$ cat config.mk
export PLATFORM = asap7
export DESIGN_NAME = ysyx_22040386_hazard_ctrl
export DESIGN_NICKNAME = d
export VERILOG_FILES = /design/src/rtl/ysyx_22040386_hazard_ctrl.sv
export SDC_FILE = /design/constraint.sdc
export NUM_CORES = 1
export LEC_CHECK = 0
export BUFFER_PORTS_ARGS = -buffer_cell BUFx2_ASAP7_75t_R
export CORE_MARGIN = 1
export CORE_UTILIZATION = 49
export CORNER = BC
export CTS_BUF_LIST = BUFx16f_ASAP7_75t_R
export DETAILED_ROUTE_END_ITERATION = 8
export PLACE_DENSITY_LB_ADDON = 0.15
export REMOVE_ABC_BUFFERS = 1
export SETUP_SLACK_MARGIN = 10.0
export SYNTH_ARGS = -nofsm -noshare
export SYNTH_HDL_FRONTEND = slang
export SYNTH_SLANG_ARGS = --single-unit
$ cat constraint.sdc
# times in ps, capacitances in fF
create_clock -name i_clk -period 244 [get_ports i_clk]
set_input_delay 0 -clock i_clk [delete_from_list [all_inputs] [get_ports i_clk]]
set_output_delay 0 -clock i_clk [all_outputs]
set_load 10 [all_outputs]
$ cat src/rtl/ysyx_22040386_hazard_ctrl.sv
// Hazard/stall controller for the 5-stage pipe: load-use bubbles, data-memory
// freeze, redirect flush with stale-fetch drain, stall counter and wait watchdog.
module ysyx_22040386_hazard_ctrl #(
  parameter int CNT_W   = 32,
  parameter int TIMEOUT = 255
) (
  input  logic             i_clk,
  input  logic             i_rst,
  input  logic             i_hz_ID_EX_MemRead,
  input  logic [4:0]       i_hz_ID_EX_reg_wr_addr,
  input  logic [4:0]       i_hz_IF_ID_reg_rd_addr1,
  input  logic [4:0]       i_hz_IF_ID_reg_rd_addr2,
  input  logic             i_hz_IF_ID_use1,
  input  logic             i_hz_IF_ID_use2,
  input  logic             i_hz_EX_redirect,
  input  logic             i_hz_imem_valid,
  input  logic             i_hz_MEM_req,
  input  logic             i_hz_dmem_ready,
  output logic             o_hz_pc_we,
  output logic             o_hz_pc_sel_redirect,
  output logic             o_hz_IF_ID_en,
  output logic             o_hz_IF_ID_flush,
  output logic             o_hz_ID_EX_en,
  output logic             o_hz_ID_EX_flush,
  output logic             o_hz_EX_MEM_en,
  output logic             o_hz_MEM_WB_flush,
  output logic [CNT_W-1:0] o_hz_stall_cnt,
  output logic             o_hz_timeout
);

  localparam int WAIT_W = ($clog2(TIMEOUT + 1) > 8) ? $clog2(TIMEOUT + 1) : 8;

  typedef enum logic {
    RUN   = 1'b0,
    DRAIN = 1'b1
  } state_e;

  state_e              state_q, state_d;
  logic [CNT_W-1:0]    stall_cnt_q, stall_cnt_d;
  logic [WAIT_W-1:0]   wait_q, wait_d;
  logic                timeout_q, timeout_d;
  logic                mem_stall;
  logic                load_use;
  logic [31:0]         wait_next;

  assign mem_stall = i_hz_MEM_req & ~i_hz_dmem_ready;
  assign load_use  = i_hz_ID_EX_MemRead & (i_hz_ID_EX_reg_wr_addr != 5'd0) &
                     ((i_hz_IF_ID_use1 & (i_hz_IF_ID_reg_rd_addr1 == i_hz_ID_EX_reg_wr_addr)) |
                      (i_hz_IF_ID_use2 & (i_hz_IF_ID_reg_rd_addr2 == i_hz_ID_EX_reg_wr_addr)));

  always_comb begin
    o_hz_pc_we           = 1'b1;
    o_hz_pc_sel_redirect = 1'b0;
    o_hz_IF_ID_en        = 1'b1;
    o_hz_IF_ID_flush     = 1'b0;
    o_hz_ID_EX_en        = 1'b1;
    o_hz_ID_EX_flush     = 1'b0;
    o_hz_EX_MEM_en       = 1'b1;
    o_hz_MEM_WB_flush    = 1'b0;
    state_d              = state_q;
    if (i_rst) begin
      o_hz_pc_we        = 1'b0;
      o_hz_IF_ID_en     = 1'b0;
      o_hz_IF_ID_flush  = 1'b1;
      o_hz_ID_EX_en     = 1'b0;
      o_hz_ID_EX_flush  = 1'b1;
      o_hz_EX_MEM_en    = 1'b0;
      o_hz_MEM_WB_flush = 1'b1;
      state_d           = RUN;
    end else if (mem_stall) begin
      // EX is frozen, so a pending redirect will be presented again later.
      o_hz_pc_we        = 1'b0;
      o_hz_IF_ID_en     = 1'b0;
      o_hz_ID_EX_en     = 1'b0;
      o_hz_EX_MEM_en    = 1'b0;
      o_hz_MEM_WB_flush = 1'b1;
    end else if (i_hz_EX_redirect) begin
      o_hz_pc_sel_redirect = 1'b1;
      o_hz_IF_ID_flush     = 1'b1;
      o_hz_ID_EX_flush     = 1'b1;
      state_d              = i_hz_imem_valid ? RUN : DRAIN;
    end else if (state_q == DRAIN) begin
      o_hz_pc_we       = 1'b0;
      o_hz_IF_ID_flush = 1'b1;
      if (i_hz_imem_valid) state_d = RUN;
    end else if (load_use) begin
      o_hz_pc_we       = 1'b0;
      o_hz_IF_ID_en    = 1'b0;
      o_hz_ID_EX_flush = 1'b1;
    end else if (!i_hz_imem_valid) begin
      o_hz_pc_we       = 1'b0;
      o_hz_IF_ID_flush = 1'b1;
    end
  end

  always_comb begin
    stall_cnt_d = stall_cnt_q;
    if (!o_hz_pc_we && (stall_cnt_q != {CNT_W{1'b1}}))
      stall_cnt_d = stall_cnt_q + {{(CNT_W-1){1'b0}}, 1'b1};
    wait_d = '0;
    if (mem_stall)
      wait_d = (wait_q == {WAIT_W{1'b1}}) ? wait_q : wait_q + {{(WAIT_W-1){1'b0}}, 1'b1};
    // Flag raised at the end of the wait cycle that brings the count to TIMEOUT.
    wait_next = 32'(wait_q) + 32'd1;
    timeout_d = timeout_q | (mem_stall & (wait_next >= 32'(TIMEOUT)));
  end

  always_ff @(posedge i_clk or posedge i_rst) begin
    if (i_rst) begin
      state_q     <= RUN;
      stall_cnt_q <= '0;
      wait_q      <= '0;
      timeout_q   <= 1'b0;
    end else begin
      state_q     <= state_d;
      stall_cnt_q <= stall_cnt_d;
      wait_q      <= wait_d;
      timeout_q   <= timeout_d;
    end
  end

  assign o_hz_stall_cnt = stall_cnt_q;
  assign o_hz_timeout   = timeout_q;

endmodule

==> run_results.csv <==
group,metric,value,unit
outcome,status,"finished, violations left",
outcome,violations,"setup timing",
placement,place.gp.congestion,0.534,
timing,slew_headroom,0.707,
critical_path,worstPathCellList,"OR4x1, OR3x2, OR5x1, NOR3x1, AO21x2, BUFx6f, OR5x1, XNOR2x1",
power,seq_power_share,0.275,
grt,grt_start_max_net_pins,43,
placement,place_hpwl,502,µm
timing,clock.fmax,4.06,GHz
logic_synthesis,yosysWarnings,1,
power,pwr-share-comb,0.461,
critical_path,rrSetupSlack,-3,ps
critical_path,start_kind,"flop",
critical_path,cp_data_required_time,261,ps
timing,final_hold_viol_count,0,
critical_path,path_class,"flop to flop",
power,p_clk_frac,0.264,
cts,clock-sinks,42,
route,dr.pass1.iters,4,
route,post_drt_wl_per_cell,1.54,µm
die,row_count,30,
critical_path,critPathCaptureType,"flop",
logic_synthesis,synthSimpleGateAreaFrac,0.218,
route,vias_per_cell,5.96,
cts,numCtsBuffers,5,
finish,post-route-cell-area,47.3,µm²
finish,n_antenna_cell,0,
logic_synthesis,synth_top_area_frac,0.455,
critical_path,path_delay_family,"simple AND/OR/NAND/NOR gates",
critical_path,timing.critical_path.arrival,263,ps
route,routedLengthm2,227,µm
logic_synthesis,ys_seq_area_frac,0.455,
die,dieHeight,10.4,µm
critical_path,r2r_start,"o_hz_stall_cnt[0]",
timing,min_period_over_period,1.01,
logic_synthesis,synth_fa_ha_area_frac,0,
route,remaining_drc_errors,0,
power,p_total,1160,µW
critical_path,crit_fanout,11,
finish,drive_gt1_frac,0.437,
logic_synthesis,yosys.area.top_type,"DFFASRHQNx1",
critical_path,cp_common_cell,"OR5x1",
critical_path,startpoint,"o_hz_stall_cnt[0]",
logic_synthesis,synth_xor_area_frac,0.163,
timing,fin_skew,2.37,ps
power,p_sw_frac,0.399,
run,max-cap-violations,0,
hold_path,worstHoldEndpoint,"state_q",
cts,cts_tree,"done",
logic_synthesis,synth_cell_types,27,
grt,grt_first_pass_wirelength,1120,µm
cts,h-tree-depth,2,
route,first_iter_violations,64,
cts,insertion_delay,32,ps
critical_path,path_buf_inv,1,
timing,period_needed,247,ps
finish,fillers,379,
grt,grt_overflow,0,
finish,final_nets,394,
route,vias,2569,
critical_path,rr_worst_depth,8,
cts,path_clk_slew,10,ps
critical_path,cp_slowest_cell,"DFFASRHQNx1",
die,io_pins,65,
route,antenna_left,0,
critical_path,timing.rr.end,"o_hz_stall_cnt[28]",
finish,multi_input_area,16.3,µm²
route,m4_length,54,µm
power,vdd_drop_max,6620,µV
logic_synthesis,syn_area,35.0,µm²
logic_synthesis,postSynthCellCount,233,
die,coreArea,67.8,µm²
timing,setup_ws,-2.59,ps
placement,dp_slack,-4.65,ps
logic_synthesis,ys_ff_latch,42,
timing,tightest_slew,93.8,ps
logic_synthesis,synthTopCellsByArea,"DFFASRHQNx1 (46%), XNOR2x2 (13%), OR4x1 (5.8%), INVx1 (5.3%), OR3x1 (3.5%)",
hold_path,hold_class,"input port to flop",
power,powerDensity,24400,nW/µm²
route,route.m3.wl,346,µm
timing,drv_slew,0,
finish,layout_common_cells,"BUFx2 (70), INVx1 (42), DFFASRHQNx1 (42), TIEHIx1 (42), XNOR2x2 (28)",
power,internal_power,694,µW
finish,layout_commonest_cell,"BUFx2",
logic_synthesis,synth_compound_area_frac,0.0850,
placement,io_buffers,64,
logic_synthesis,synth_comb_area_leader,"simple AND/OR/NAND/NOR gates",
power,switching_power,461,µW
power,leakagePower,0.0267,µW
logic_synthesis,avgSynthCellArea,0.150,µm²
grt,grt_usage,0.0782,
cts,cts.path.max_buffers,2,
hold_path,hold_depth,4,
finish,seqCellArea,15.9,µm²
grt,grt_pass1_vias,2561,
die,initial_core_util,0.516,
cts,root_buffer,"BUFx16f",
timing,rsz0062_at_grt,"true",
die,die_x,10.4,µm
critical_path,critPathMaxStageDelay,42,ps
finish,area_growth,35.1,%
timing,setup_viol,7,
hold_path,hp-start,"i_hz_imem_valid",
die,dieArea,109,µm²
timing,fin_hold_ws,3.56,ps
placement,placed_area,44.3,µm²
route,wirelength,662,µm
-- worst reg2reg max path: stages (launching register included) --
cell	delay, ps
DFFASRHQNx1	42
OR4x1	31
OR3x2	25
OR5x1	40
NOR3x1	12
AO21x2	23
BUFx6f	18
OR5x1	24
XNOR2x1	16
-- registers in the layout (all words and copies together), names as in the netlist --
signal and count:
o_hz_stall_cnt 32, wait_q 8, o_hz_timeout 1, state_q 1
-- worst max path at each step --
stage	end	slack [ps]	cells after the start
4_1_cts	o_hz_stall_cnt[30]	0.7	8
2_1_floorplan	o_hz_stall_cnt[22]	-52	7
3_5_place_dp	o_hz_stall_cnt[30]	-5	8
5_1_grt	o_hz_stall_cnt[28]	-5	8
6_report	o_hz_stall_cnt[28]	-3	8
3_3_place_gp	o_hz_stall_cnt[30]	-0.5	8
-- kinds of logic (layout without fill, tap and decap cells) --
group | Yosys count | count (layout)
flip-flops | 42 | 42
buffers and inverters | 50 | 147
AND/OR/NAND/NOR | 78 | 78
other | 1 | 42
XOR/XNOR | 35 | 35
AO/OA/AOI/OAI | 27 | 27
-- power by group through the flow --
stage / sequential, µW / clock, µW / combinational, µW
4_1_cts: 318 / 308 / 530
6_report: 318 / 305 / 532
3_3_place_gp: 321 / 0 / 509
2_1_floorplan: 337 / 0 / 357
3_5_place_dp: 322 / 0 / 512
5_1_grt: 321 / 314 / 550
-- per-layer routing --
metal | vias to the layer above | GRT usage | share of wire
M1 | 994 | - | -
M6 | 0 | 0 | 0
M7 | - | 0 | 0
M2 | 1387 | 0.156 | 0.34
M4 | 47 | 0.0323 | 0.082
M3 | 141 | 0.165 | 0.52
M5 | 0 | 0.0294 | 0.050
-- final cells by class --
type	count	share of cell area
sequential	42	0.337
clock buffer	5	0.0339
tap	60	0.0370
inverter	42	0.0389
multi-input combinational	140	0.345
timing repair buffer	97	0.164
clock inverter	3	0.00525
tie	42	0.0389
-- metrics by stage --
stage | TNS, ps | utilization | cells
after floorplan | -1372 | - | 266
after global placement | -0.529 | 0.653 | 410
after detailed placement | -4.65 | 0.653 | 410
after CTS | 0 | 0.696 | 430
after global routing | -56.8 | 0.697 | 431
final | -6.67 | 0.697 | 431
-- what timing repair did --
action / in CTS / in global routing
setup buffers: 5 / 1
pin swaps: 11 / 2
gates resized for setup: 3 / 0
hold buffers: 5 / 0
cloned: 2 / 0
hold endpoints to repair: 2 / 0
endpoints found under the setup margin: 31 / 31
-- synth_stat cells --
cell and instances:
INVx1 42, OR2x6 1, AO221x1 2, XOR2x2 1, OR3x2 7, DFFASRHQNx1 42, BUFx2 4, OR4x1 20
AO32x1 1, AND3x1 4, AND2x2 9, XNOR2x2 28, XNOR2x1 6, AO21x2 1, NOR2x1 5, OR5x1 5
NAND2x1 6, OA21x2 3, OR2x2 3, OAI21x1 10, AO21x1 6, BUFx6f 4, OR3x1 14, AND4x1 2
NOR3x1 2, TIEHIx1 1, OA211x2 4
(Power assumes the default switching activity.)
